===== src/rtl/ex_pkg.sv =====
`default_nettype none
// +------------------------------------------------------------------+
// | Package : ex_pkg                                                 |
// | Brief   : Shared types and widths for the RV32I execute stage.   |
// | Rev     : 1.0  initial release                                   |
// +------------------------------------------------------------------+
package ex_pkg;

  localparam int XLEN   = 32;
  localparam int REG_AW = 5;

  // Conventional meaning of the result-select codes
  typedef enum logic [1:0] {
    RES_ALU = 2'd0,
    RES_PC4 = 2'd1,
    RES_IMM = 2'd2
  } res_sel_e;

endpackage
`default_nettype wire


===== src/rtl/ex_fwd_select.sv =====
`default_nettype none
// +------------------------------------------------------------------+
// | Module  : ex_fwd_select                                          |
// | Brief   : Priority forwarding resolver for one source operand.   |
// |           Lowest-index matching source wins; x0 always reads 0.  |
// | Rev     : 1.0  initial release                                   |
// +------------------------------------------------------------------+
module ex_fwd_select
  import ex_pkg::*;
#(
  parameter int WIDTH   = XLEN,
  parameter int AW      = REG_AW,
  parameter int NUM_FWD = 2
) (
  input  logic [AW-1:0]            rs_addr,
  input  logic [WIDTH-1:0]         rf_data,
  input  logic [NUM_FWD-1:0]       fwd_we,
  input  logic [NUM_FWD*AW-1:0]    fwd_addr,
  input  logic [NUM_FWD*WIDTH-1:0] fwd_data,
  input  logic [NUM_FWD-1:0]       fwd_rdy,
  output logic [WIDTH-1:0]         data,
  output logic                     hazard
);

  // Scan from oldest to youngest so the youngest match overwrites; a
  // non-ready winner flags a hazard without looking at older sources.
  always_comb begin
    data   = rf_data;
    hazard = 1'b0;
    for (int i = NUM_FWD - 1; i >= 0; i--) begin
      if (fwd_we[i] && (fwd_addr[i*AW +: AW] == rs_addr)) begin
        data   = fwd_data[i*WIDTH +: WIDTH];
        hazard = ~fwd_rdy[i];
      end
    end
    if (rs_addr == '0) begin
      data   = '0;
      hazard = 1'b0;
    end
  end

endmodule
`default_nettype wire


===== src/rtl/ex_fwd_stage.sv =====
`default_nettype none
// +------------------------------------------------------------------+
// | Module  : ex_fwd_stage                                           |
// | Brief   : Execute stage: operand forwarding, load-use stall,     |
// |           result select and EX/MEM register with handshake.      |
// | Rev     : 1.0  initial release                                   |
// +------------------------------------------------------------------+
module ex_fwd_stage
  import ex_pkg::*;
#(
  parameter int WIDTH   = XLEN,
  parameter int AW      = REG_AW,
  parameter int NUM_FWD = 2,
  parameter int NUM_RES = 3,
  parameter int SEL_W   = 2,
  parameter int CNT_W   = 16
) (
  input  logic                     clk,
  input  logic                     rst_n,
  input  logic                     in_valid,
  output logic                     in_ready,
  input  logic                     flush,
  input  logic [AW-1:0]            rs1_addr,
  input  logic [AW-1:0]            rs2_addr,
  input  logic [AW-1:0]            rd_addr,
  input  logic [WIDTH-1:0]         rs1_data,
  input  logic [WIDTH-1:0]         rs2_data,
  input  logic [NUM_FWD-1:0]       fwd_we,
  input  logic [NUM_FWD*AW-1:0]    fwd_addr,
  input  logic [NUM_FWD*WIDTH-1:0] fwd_data,
  input  logic [NUM_FWD-1:0]       fwd_rdy,
  output logic [WIDTH-1:0]         op_a,
  output logic [WIDTH-1:0]         op_b,
  input  logic [NUM_RES*WIDTH-1:0] res_in,
  input  logic [SEL_W-1:0]         res_sel,
  output logic                     out_valid,
  input  logic                     out_ready,
  output logic [WIDTH-1:0]         out_result,
  output logic [WIDTH-1:0]         out_store,
  output logic [AW-1:0]            out_rd,
  output logic [CNT_W-1:0]         hazard_cnt
);

  logic             hazard_rs1;
  logic             hazard_rs2;
  logic             hazard;
  logic             fire;
  logic [WIDTH-1:0] res_mux;

  logic             out_valid_q,  out_valid_d;
  logic [WIDTH-1:0] out_result_q, out_result_d;
  logic [WIDTH-1:0] out_store_q,  out_store_d;
  logic [AW-1:0]    out_rd_q,     out_rd_d;
  logic [CNT_W-1:0] hazard_cnt_q, hazard_cnt_d;

  ex_fwd_select #(.WIDTH(WIDTH), .AW(AW), .NUM_FWD(NUM_FWD)) u_sel_rs1 (
    .rs_addr  (rs1_addr),
    .rf_data  (rs1_data),
    .fwd_we   (fwd_we),
    .fwd_addr (fwd_addr),
    .fwd_data (fwd_data),
    .fwd_rdy  (fwd_rdy),
    .data     (op_a),
    .hazard   (hazard_rs1)
  );

  ex_fwd_select #(.WIDTH(WIDTH), .AW(AW), .NUM_FWD(NUM_FWD)) u_sel_rs2 (
    .rs_addr  (rs2_addr),
    .rf_data  (rs2_data),
    .fwd_we   (fwd_we),
    .fwd_addr (fwd_addr),
    .fwd_data (fwd_data),
    .fwd_rdy  (fwd_rdy),
    .data     (op_b),
    .hazard   (hazard_rs2)
  );

  // Stall on load-use and on a full EX/MEM register that is not draining
  always_comb begin
    hazard   = in_valid && (hazard_rs1 || hazard_rs2);
    in_ready = !hazard && (!out_valid_q || out_ready);
    fire     = in_valid && in_ready;
  end

  // Result select; codes beyond the populated sources yield zero
  always_comb begin
    res_mux = '0;
    for (int i = 0; i < NUM_RES; i++) begin
      if (res_sel == SEL_W'(i)) begin
        res_mux = res_in[i*WIDTH +: WIDTH];
      end
    end
  end

  // Next state of EX/MEM register (flush > fire > drain) and stall counter
  always_comb begin
    out_valid_d  = out_valid_q;
    out_result_d = out_result_q;
    out_store_d  = out_store_q;
    out_rd_d     = out_rd_q;
    if (flush) begin
      out_valid_d = 1'b0;
    end else if (fire) begin
      out_valid_d  = 1'b1;
      out_result_d = res_mux;
      out_store_d  = op_b;
      out_rd_d     = rd_addr;
    end else if (out_valid_q && out_ready) begin
      out_valid_d = 1'b0;
    end

    hazard_cnt_d = hazard_cnt_q;
    if (hazard && (hazard_cnt_q != '1)) begin
      hazard_cnt_d = hazard_cnt_q + CNT_W'(1);
    end
  end

  // State registers with asynchronous clear
  always_ff @(posedge clk or negedge rst_n) begin
    if (!rst_n) begin
      out_valid_q  <= 1'b0;
      out_result_q <= '0;
      out_store_q  <= '0;
      out_rd_q     <= '0;
      hazard_cnt_q <= '0;
    end else begin
      out_valid_q  <= out_valid_d;
      out_result_q <= out_result_d;
      out_store_q  <= out_store_d;
      out_rd_q     <= out_rd_d;
      hazard_cnt_q <= hazard_cnt_d;
    end
  end

  assign out_valid  = out_valid_q;
  assign out_result = out_result_q;
  assign out_store  = out_store_q;
  assign out_rd     = out_rd_q;
  assign hazard_cnt = hazard_cnt_q;

endmodule
`default_nettype wire


===== config.mk =====
export PLATFORM = ihp-sg13g2
export DESIGN_NAME = ex_fwd_stage
export DESIGN_NICKNAME = d
export VERILOG_FILES = /design/src/rtl/ex_pkg.sv /design/src/rtl/ex_fwd_select.sv /design/src/rtl/ex_fwd_stage.sv
export SDC_FILE = /design/constraint.sdc
export NUM_CORES = 1
export LEC_CHECK = 0
export ABC_CLOCK_PERIOD_IN_PS = 4580
export BUFFER_PORTS_ARGS = -buffer_cell sg13g2_buf_4
export CAP_MARGIN = 20
export CORE_MARGIN = 25
export CORE_UTILIZATION = 50
export CTS_CLUSTER_SIZE = 4
export DETAILED_ROUTE_END_ITERATION = 10
export GPL_ROUTABILITY_DRIVEN = 0
export HOLD_SLACK_MARGIN = 0.03
export PLACE_DENSITY = 0.92
export SYNTH_ARGS = -nofsm -noshare
export SYNTH_HDL_FRONTEND = slang
export SYNTH_HIERARCHICAL = 1
export SYNTH_SLANG_ARGS = --single-unit

===== constraint.sdc =====
create_clock -name clk -period 4.58 [get_ports clk]
set_clock_uncertainty 0.2 [all_clocks]
set_input_delay 0.916 -clock clk [delete_from_list [all_inputs] [get_ports clk]]
set_output_delay 0.916 -clock clk [all_outputs]
set_load 0.01 [all_outputs]

== Word-level counts from Yosys, hierarchy flattened ==
Cells that the tools add are included.

* Word-level logic and storage cells: 52
* Input port bits: 260
* Register bits after elaboration: 86

* Bitwise gates (word level): 3
* Reductions and logical operators: 18
* Equal/unequal tests: 7
* Add/sub/neg operators: 1
* Muxes and demuxes: 18

{| class="wikitable"
|+ Operator list
! cell !! count
|-
| $mux 32 || 9
|-
| $eq 5x5->1 || 4
|-
| $add 16x1->16 const B || 1
|-
| $ne 16x16->1 const B || 1
|-
| $logic_not 5->1 || 2
|-
| $logic_and 1x1->1 || 9
|-
| $mux 1 || 9
|-
| $not 1->1 || 3
|-
| $reduce_bool 3->1 || 1
|-
| $eq 2x1->1 const B || 1
|-
| $eq 2x2->1 const B || 1
|-
| $logic_not 1->1 || 2
|-
| $logic_not 2->1 || 1
|-
| $logic_or 1x1->1 || 2
|-
| $reduce_and 2->1 || 1
|}

== Depth between registers and ports, before layout ==
Gate-level depths: netlist of the first run.

* Depth in word-level cells: 12
* Mapped depth: 15
* Depth with buffers taken out: 9

== By module ==
Netlist of the first run, hierarchy kept.

{| class="wikitable"
|+ Modules (own cells, without submodules)
! module !! area an instance (µm²) !! instances !! cells an instance !! sequential area each (µm²)
|-
| ex_fwd_stage || 7,341.7 || 1 || 345 || 4,213.0
|-
| ex_fwd_select || 1,683.7 || 2 || 169 || 0.0
|}

== Worst setup path before layout of the first run ==
OpenSTA, ideal clock, no wires.

* Kind: in2out
* Start: input port rs1_addr[0]
* End: output port in_ready
* Required time: 3,464 ps
* Slack: 1,561 ps
* Buffers on the path: 3
* Arrival time: 1,903 ps
* Stages: 10
* Path through: xor2_1 nor4_2 and3_1 buf_8 buf_16 nand3b_1 a22oi_1 o21ai_1 buf_2 and2_1

* Longest elaborated chain between the ends: 9
* Elaborated cells on any way between the ends: 12
* Classes of those cells: eq/ne: 2; mux: 3; reduce/logical: 7

{| class="wikitable"
|+ Ends and longest elaborated chain
! element !! RTL line !! text
|-
| start: declaration || ex_fwd_stage.sv:23 || <nowiki>input logic [AW-1:0] rs1_addr,</nowiki>
|-
| $eq 5x5->1 || ex_fwd_select.sv:31 || <nowiki>if (fwd_we[i] && (fwd_addr[i*AW +: AW] == rs_addr)) begin</nowiki>
|-
| $logic_and 1x1->1 || ex_fwd_select.sv:31 ||
|-
| $mux 1 (2 in a row) || ex_fwd_select.sv:31 ||
|-
| $mux 1 * || ex_fwd_select.sv:36 || <nowiki>if (rs_addr == '0) begin</nowiki>
|-
| via hazard_rs1 || ex_fwd_stage.sv:44 || <nowiki>logic hazard_rs1;</nowiki>
|-
| $logic_or 1x1->1 * || ex_fwd_stage.sv:80 || <nowiki>hazard = in_valid && (hazard_rs1 || hazard_rs2);</nowiki>
|-
| $logic_and 1x1->1 * || ex_fwd_stage.sv:80 ||
|-
| $logic_not 1->1 * || ex_fwd_stage.sv:81 || <nowiki>in_ready = !hazard && (!out_valid_q || out_ready);</nowiki>
|-
| $logic_and 1x1->1 * || ex_fwd_stage.sv:81 ||
|-
| end: declaration || ex_fwd_stage.sv:21 || <nowiki>output logic in_ready,</nowiki>
|}

The timed path passes the listed nets; every way through them passes the cells marked *.

== Worst setup path after layout of the first run ==
* Start: input port rs2_addr[0]
* End: output port op_b[11]

* Longest elaborated chain between the ends: 5
* Elaborated cells on any way between the ends: 8
* Classes of those cells: eq/ne: 2; mux: 3; reduce/logical: 3

{| class="wikitable"
|+ Ends and longest elaborated chain
! element !! RTL line !! text
|-
| start: declaration || ex_fwd_stage.sv:24 || <nowiki>input logic [AW-1:0] rs2_addr,</nowiki>
|-
| $eq 5x5->1 || ex_fwd_select.sv:31 ||
|-
| $logic_and 1x1->1 || ex_fwd_select.sv:31 ||
|-
| $mux 32 (2 in a row) || ex_fwd_select.sv:31 ||
|-
| $mux 32 * || ex_fwd_select.sv:36 ||
|-
| end: declaration || ex_fwd_stage.sv:33 || <nowiki>output logic [WIDTH-1:0] op_b,</nowiki>
|}

Every way passes the cells marked *; elsewhere a longest branch is shown, timed or not.

==> out/metrics.yaml, run 1 <==
vias: 7242
fmax_mhz: 283.5
h-tree-depth: 4
avgViaCountPerCell: 6.314
hold_path_class: "reg2reg"
period_share_pct: 77.02
fin_tns_setup_ns: 0
grt_use_total_pct: 14.77
synth-seq-area-share_pct: 39.34
power.density_mw_per_mm2: 153.2
cp.required_ns: 3.46
drive_gt1_share_pct: 38.01
path_max_fanout: 8
p_clk_share_pct: 29.6
holdWs_ns: 0.08833
start_kind: "input port"
grt-ovfl-total: 0
cts_buffer_depth: 2
slew_violations: 0
p_leak_nw: 429.5
drv_fanout: 1
initial_utilization_pct: 51.10
grt_pass1_vias: 7235
pwr-share-comb_pct: 23.7
finalSetupViolCount: 0
die-height_microns: 196.4
synth_cell_types: 28
die_x_microns: 196.4
grt_start_max_net_pins: 17
internal_power_mw: 2.058
syn_to_final_growth_pct: 60.31
wl_per_cell_microns: 38.37
grt_first_pass_wirelength_mm: 61.57
fp.coreArea_sq_mm: 0.02096
ant_nets: 0
num-nets-final: 1399
diodes: 0
drt_wl_total_mm: 44.01
regArea_sq_mm: 0.004213
core.rowCount: 38
status: "complete, but fails checks"
postCtsHoldBufs: 0
cts.clk_slew.worst_paths_ns: 0.03
end_kind: "primary output"
cts_tree: "built"
violations: "max-fanout violations"
cts-buffers-inserted: 17
arrival_ns: 2.41
root_buffer: "buf_8"
max-cap-violations: 0
dr.pass1.iters: 7
dieArea_sq_mm: 0.03856
seqPwrFrac_pct: 46.7
slew_headroom_pct: 81.16
cts_resized: 0
switching_share_pct: 21.78
critPathKind: "in2out"
antenna_found_initial: 0
synth_cells: 683
drc_errors: 0
taps: 0
syn_area_sq_mm: 0.01071
multi_input_area_sq_mm: 0.005523
drt_iter0_drc: 684
yosys_warnings: 5
ir_worst_vdd_v: 0.001595
finalWorstPathRequiredPeriod_ns: 3.527
pin_count: 411
worst_pin_slew_ns: 0.4724
reg2reg_depth: 7
cts_sinks: 86
synth_nets: 943
clk_latency_ns: 0.29
io_buffers: 410
hold_viol: 0
rsz0062_at_grt: "false"
whs_path_depth: 2
p_sw_uw: 573.0
postCtsSetupRepairBufs: 0
ys_seq_elements: 86
fillCellCount: 783
avgSynthCellArea_sq_um: 15.68
dp_hpwl_mm: 37.03
## final timing paths
check / slack, ns / from / end
setup reg to reg: 2.72 / out_valid / out_result[19]
max in group asynchronous: 2.59 / rst_n / hazard_cnt[10]
hold / removal: 0.09 / out_result[12] / out_result[12]
setup / recovery: 1.05 / rs2_addr[0] / op_b[11]
min in group asynchronous: 0.62 / rst_n / out_result[15]
hold reg to reg: 0.09 / out_result[12] / out_result[12]
## critical path, stage by stage
cell and delay (ns):
buf_4 0.07, xor2_1 0.11, nor4_2 0.17, and3_1 0.17, buf_1 0.18, buf_1 0.20, buf_1 0.20, a21oi_1 0.11
a21oi_1 0.15, buf_4 0.14
## final cells by class
type / instances / area share [%]
repair buffers: 497 / 38.36
multi-input cells: 529 / 32.17
flip-flops and latches: 86 / 24.54
clock buffers: 17 / 4.364
clock inverters: 10 / 0.3170
inverters: 8 / 0.2536
## flip-flops by register name, indices dropped and copies added, names as in the netlist
register,cells
out_rd,5
hazard_cnt,16
out_result,32
out_valid,1
out_store,32
## routing by layer
layer   wire [microns]  up-vias  track usage (%)
Metal5               0        -                0
Metal4            2457        0           0.8795
Metal3           19820      351            23.18
Metal2           21730     3457            36.56
Metal1               -     3434                -
## power groups by stage
| stage | Clock, mW | Sequential (mW) | Combinational [mW] |
|---|---|---|---|
| after floorplan | 0 | 1.24 | 0.182 |
| after global placement | 0 | 1.23 | 0.600 |
| after detailed placement | 0 | 1.23 | 0.615 |
| after CTS | 0.781 | 1.23 | 0.621 |
| after global routing | 0.810 | 1.24 | 0.660 |
| final | 0.778 | 1.23 | 0.624 |
## Yosys cell counts, drive strengths merged
library cell | count | share of area [%]
nor2b | 2 | 0.17
nand4 | 4 | 0.41
nor3 | 7 | 0.66
nand2 | 105 | 7.2
mux2 | 70 | 12
a21oi | 137 | 12
a22oi | 34 | 3.4
nand3 | 10 | 0.85
nand3b | 2 | 0.24
nor4 | 7 | 1.1
o21ai | 99 | 8.4
xor2 | 19 | 2.6
nor2 | 13 | 0.88
nand2b | 3 | 0.25
inv | 8 | 0.41
and3 | 2 | 0.24
dfrbpq | 86 | 39
xnor2 | 7 | 0.95
buf | 60 | 8.7
or3 | 2 | 0.24
and2 | 6 | 0.51
## through the flow
step                      worst slack, ns  cell area [sq um]  instances  power (mW)  util [%]
final                               1.053              17170       1147       2.631     81.92
after global routing               0.9067              17170       1147       2.708     81.92
after CTS                           1.077              17170       1147       2.632     81.92
after detailed placement            1.081              16370       1120       1.847     78.08
after global placement              1.140              16370       1120       1.829     78.08
after floorplan                     1.561              10710        683       1.425         -
## cells in the final DEF (no fill, tap or decap), drive strengths merged
master    n
inv      18
xor2     19
dfrbpq   86
nand3b    2
nand4     4
nor2b     2
nor3      7
nand3    10
nor4      7
or3       2
and2      6
a21oi   137
buf     514
xnor2     7
nand2b    3
nand2   105
nor2     13
a22oi    34
mux2     70
o21ai    99
and3      2
## cell families (layout without fill, tap and decap cells)
logic type	Yosys count	in the layout	share of synthesized area (%)
mux	70	70	11.86
flops	86	86	39.34
simple gates	163	163	12.74
xor+xnor	26	26	3.524
compound gates	270	270	23.44
buf+inv	68	532	9.098
No activity file was read; power rests on OpenSTA's default activity.
==> inputs of run 2 (changes only) <==
ABC_CLOCK_PERIOD_IN_PS = 3550   (was 4580)
CORE_UTILIZATION = 46   (was 50)
PLACE_DENSITY = 0.86   (was 0.92)
clock period = 3.55 ns   (was 4.58 ns; I/O delays follow)
==> run 2 against run 1 <==
The flow still finishes with violations (max-fanout violations). Core utilization is 4.7 points lower. Power is 28% higher. Routed wire length is 5.2% lower. Worst hold slack worse by 0.0048 ns. Global-route usage is 1.7 points lower. Sequential power is 28% higher. Worst setup slack worse by 0.54 ns. Final area is 0.62% higher. Critical path type unchanged.
==> out/metrics.yaml, run 2 (synthesized netlist as in run 1, its figures left out) <==
p_clk_share_pct: 29.7
internal_power_mw: 2.659
drc_errors: 0
path_max_fanout: 8
layout_common_cells: "buf_4 (414), a21oi_1 (137), nand2_1 (103)"
placed_cells: 1128
taps: 0
pwr-share-comb_pct: 23.5
die-height_microns: 202.6
cts_sinks: 86
start_kind: "input port"
slew_headroom_pct: 82.31
rsz0062_at_grt: "false"
drt_wl_total_mm: 41.71
p_sw_uw: 716.1
initial_utilization_pct: 47.90
worst_pin_slew_ns: 0.4436
hold_path_class: "reg2reg"
avgViaCountPerCell: 5.982
cts.clk_slew.worst_paths_ns: 0.03
antenna_found_initial: 0
dr.pass1.iters: 4
cts-buffers-inserted: 17
fin_ws_ns: 0.5165
num-nets-final: 1407
clk_latency_ns: 0.29
cts_resized: 0
grt_use_total_pct: 13.06
drive_gt1_share_pct: 39.05
fin_cells: 1155
holdWs_ns: 0.08349
h-tree-depth: 4
drv_fanout: 1
max-cap-violations: 0
ir_worst_vdd_v: 0.009098
syn_to_final_growth_pct: 61.31
wl_per_cell_microns: 36.11
hold_viol: 0
cts_tree: "built"
grt-ovfl-total: 0
root_buffer: "buf_8"
finalSetupViolCount: 0
grt_first_pass_wirelength_mm: 58.80
cp.required_ns: 2.64
slew_violations: 0
postCtsHoldBufs: 0
arrival_ns: 2.12
grt_pass1_vias: 7159
drt_iter0_drc: 525
pre_cts_slack_ns: 0.5263
pin_count: 411
design_area_sq_mm: 0.01728
p_leak_nw: 498.0
postCtsSetupRepairBufs: 0
grt_start_max_net_pins: 17
cts_buffer_depth: 2
dieArea_sq_mm: 0.04104
status: "complete, but fails checks"
period_share_pct: 85.45
switching_share_pct: 21.22
end_kind: "primary output"
vias: 6909
critPathKind: "in2out"
dpl_cell_area_sq_mm: 0.01647
final_common_cell: "buf_4"
diodes: 0
die_x_microns: 202.6
finalWorstPathRequiredPeriod_ns: 3.034
fp.coreArea_sq_mm: 0.02236
seqPwrFrac_pct: 46.9
violations: "max-fanout violations"
io_buffers: 410
core.rowCount: 39
ant_nets: 0
fmax_mhz: 329.7
power.density_mw_per_mm2: 195.4
fin_tns_setup_ns: 0
dp_hpwl_mm: 36.56
run 2: changes by cell type in the layout (fill, tap and decap cells not counted), sizes merged:
cell  previous run  this run
buf            514       522
run 2: layer usage:
metal / global-route usage [%] / vias to the layer above / wire (microns)
Metal1: - / 3434 / -
Metal2: 31.02 / 3225 / 20680
Metal3: 21.75 / 248 / 19440
Metal4: 0.4329 / 2 / 1580
Metal5: 0 / - / 2
run 2: final cells by class:
cell class | count | area (sq um)
clock buffer | 17 | 749.3
multi-input combinational | 529 | 5523
timing repair buffer | 505 | 6693
inverter | 8 | 43.55
fill | 960 | 5084
sequential | 86 | 4213
clock inverter | 10 | 54.43
run 2: through the flow:
step                      util (%)  power [mW]
after detailed placement     73.67       2.379
final                        77.26       3.375
after global routing         77.26       3.488
after floorplan                  -       1.839
after CTS                    77.26       3.386
after global placement       73.60       2.360
run 2: worst paths after layout:
path                                start             end  slack (ns)  cells after the start
setup / recovery              rs2_addr[1]        op_b[27]        0.52                      9
hold / removal             out_result[30]  out_result[30]        0.08                      2
setup reg to reg            hazard_cnt[7]   hazard_cnt[7]        2.08                      4
hold reg to reg            out_result[30]  out_result[30]        0.08                      2
max in group asynchronous           rst_n   out_store[14]        2.03                      4
min in group asynchronous           rst_n   out_result[7]        0.59                      2
run 2: power by group through the flow:
stage / registers, mW / clock network (mW) / logic (mW)
floorplan: 1.60 / 0 / 0.235
global placement: 1.59 / 0 / 0.775
detailed placement: 1.59 / 0 / 0.792
CTS: 1.58 / 1.01 / 0.794
global route: 1.59 / 1.05 / 0.842
finish: 1.58 / 1.00 / 0.792
run 2: worst max-delay path: stages:
cell,delay [ns]
buf_4,0.07
xor2_1,0.12
nor4_2,0.17
and3_1,0.25
buf_1,0.20
buf_1,0.22
a21oi_1,0.11
a21oi_1,0.14
buf_4,0.14
==> inputs of run 3 (changes only) <==
GPL_TIMING_DRIVEN = 0   (was not set)
==> run 3 against run 2 <==
The flow still finishes with violations (max-fanout violations). Global-route usage grew 1.2 points. Fmax decreased by 4.9%. Core utilization grew 2.9 points. Worst hold slack better by 0.0058 ns. Sequential cell count unchanged. Register-to-register slack got worse by 0.30 ns. Power rose by 1.1%. Final cell count rose by 2.5%. Sequential power hardly changed. Die area did not move. Worst setup slack worse by 0.16 ns. First-iteration DRC count is 11% higher. Critical endpoint is now out_result[30]. Largest power group unchanged.
==> out/metrics.yaml, run 3 (synthesized netlist as in run 1, its figures left out) <==
grt_use_total_pct: 14.27
whs_path_depth: 1
period_share_pct: 89.89
postCtsSetupRepairBufs: 0
num-nets-final: 1436
dr.pass1.iters: 7
end_kind: "register"
rsz0062_at_grt: "false"
dieArea_sq_mm: 0.04104
max-cap-violations: 0
cts-buffers-inserted: 17
vias: 7440
taps: 0
path_cells: "buf_4 > xor2_1 > nor4_2 > and2_1 > buf_4 > buf_8 > nand2b_1 > a22oi_1 > o21ai_1 > buf_2 > buf_1 > nand4_1 > buf_4 > buf_16 > buf_1 > buf_4 > buf_1 > nand2_1 > o21ai_1"
status: "complete, but fails checks"
core.rowCount: 39
die_x_microns: 202.6
path_max_fanout: 8
hold_viol: 0
syn_to_final_growth_pct: 67.34
cts_tree: "built"
cts.clk_slew.worst_paths_ns: 0.03
wl_per_cell_microns: 38.39
start_kind: "input port"
drive_gt1_share_pct: 40.29
ant_nets: 0
drt_iter0_drc: 584
power_mw: 3.411
drc_errors: 0
diodes: 0
root_buffer: "buf_8"
layout_common_cells: "buf_4 (420), a21oi_1 (137), nand2_1 (103)"
cpMaxStageDelayCell: "buf_1"
dp_hpwl_mm: 38.39
path_common_cell: "buf_4"
cts_buffer_depth: 2
violations: "max-fanout violations"
die-height_microns: 202.6
finalSetupViolCount: 0
critPathKind: "in2reg"
grt_pass1_vias: 7426
io_buffers: 409
drv_fanout: 1
fin_tns_setup_ns: 0
finalWorstPathRequiredPeriod_ns: 3.191
grt_first_pass_wirelength_mm: 63.37
cts_sinks: 86
fp.coreArea_sq_mm: 0.02236
postCtsHoldBufs: 0
hold_path_class: "reg2reg"
h-tree-depth: 4
cp.required_ns: 3.51
antenna_found_initial: 0
arrival_ns: 3.15
fmax_mhz: 313.4
clk_latency_ns: 0.30
grt_start_max_net_pins: 17
final_common_cell: "buf_4"
cts_resized: 0
final_core_util_pct: 80.15
power.density_mw_per_mm2: 190.3
pin_count: 411
reg2reg_depth: 9
slew_violations: 0
grt-ovfl-total: 0
worst_pin_slew_ns: 0.4196
p_leak_nw: 475.5
avgViaCountPerCell: 6.284
drt_wl_total_mm: 45.45
initial_utilization_pct: 47.90
slew_headroom_pct: 83.27
ir_worst_vdd_v: 0.01622
slowest_delay_ns: 0.27
holdWs_ns: 0.08924
-- run 3: cell types whose count changed in the layout (fill, tap and decap cells not counted) --
cell / change
buf_8: +12
buf_4: +6
buf_16: +5
buf_1: +3
buf_2: +3
-- run 3: critical path: cells and delay by family --
kind / cells / cell delay (ns)
compound gates: 3 / 0.30
simple gates: 5 / 0.60
buf+inv: 10 / 1.42
xor+xnor: 1 / 0.11
-- run 3: layout make-up --
cell class | count | area [sq um]
Buffer | 60 | 930.8
Clock buffer | 17 | 749.3
Clock inverter | 10 | 54.43
Fill cell | 915 | 4438
Inverter | 8 | 43.55
Multi-Input combinational cell | 529 | 5523
Sequential cell | 86 | 4213
Timing Repair Buffer | 474 | 6408
-- run 3: through the flow --
stage	cell area (sq um)	cells	worst slack (ns)
2_1_floorplan	10710	683	0.9434
3_3_place_gp	16650	1092	0.5875
3_5_place_dp	17120	1157	0.06858
4_1_cts	17920	1184	0.3745
5_1_grt	17920	1184	0.2371
6_report	17920	1184	0.3589
-- run 3: worst paths after layout --
path | slack (ns) | start | end
min in group asynchronous | 0.58 | rst_n | out_result[28]
setup / recovery | 0.36 | rs1_addr[0] | out_result[30]
hold / removal | 0.09 | hazard_cnt[12] | hazard_cnt[12]
hold reg to reg | 0.09 | hazard_cnt[12] | hazard_cnt[12]
setup reg to reg | 1.78 | out_valid | out_result[30]
max in group asynchronous | 1.59 | rst_n | out_result[10]
-- run 3: power breakdown --
part	total (mW)	switching [mW]	internal (mW)
registers	1.58	0.0688	1.51
clock network	1.01	0.323	0.683
logic	0.824	0.343	0.480
-- run 3: layer usage --
metal	track usage, %	wire length (microns)	vias to the layer above	part of all wire [%]
Metal1	-	-	3506	-
Metal2	34.42	21980	3570	48
Metal3	23.24	21000	360	46
Metal4	0.6335	2453	4	5.4
Metal5	0	18	-	0.040
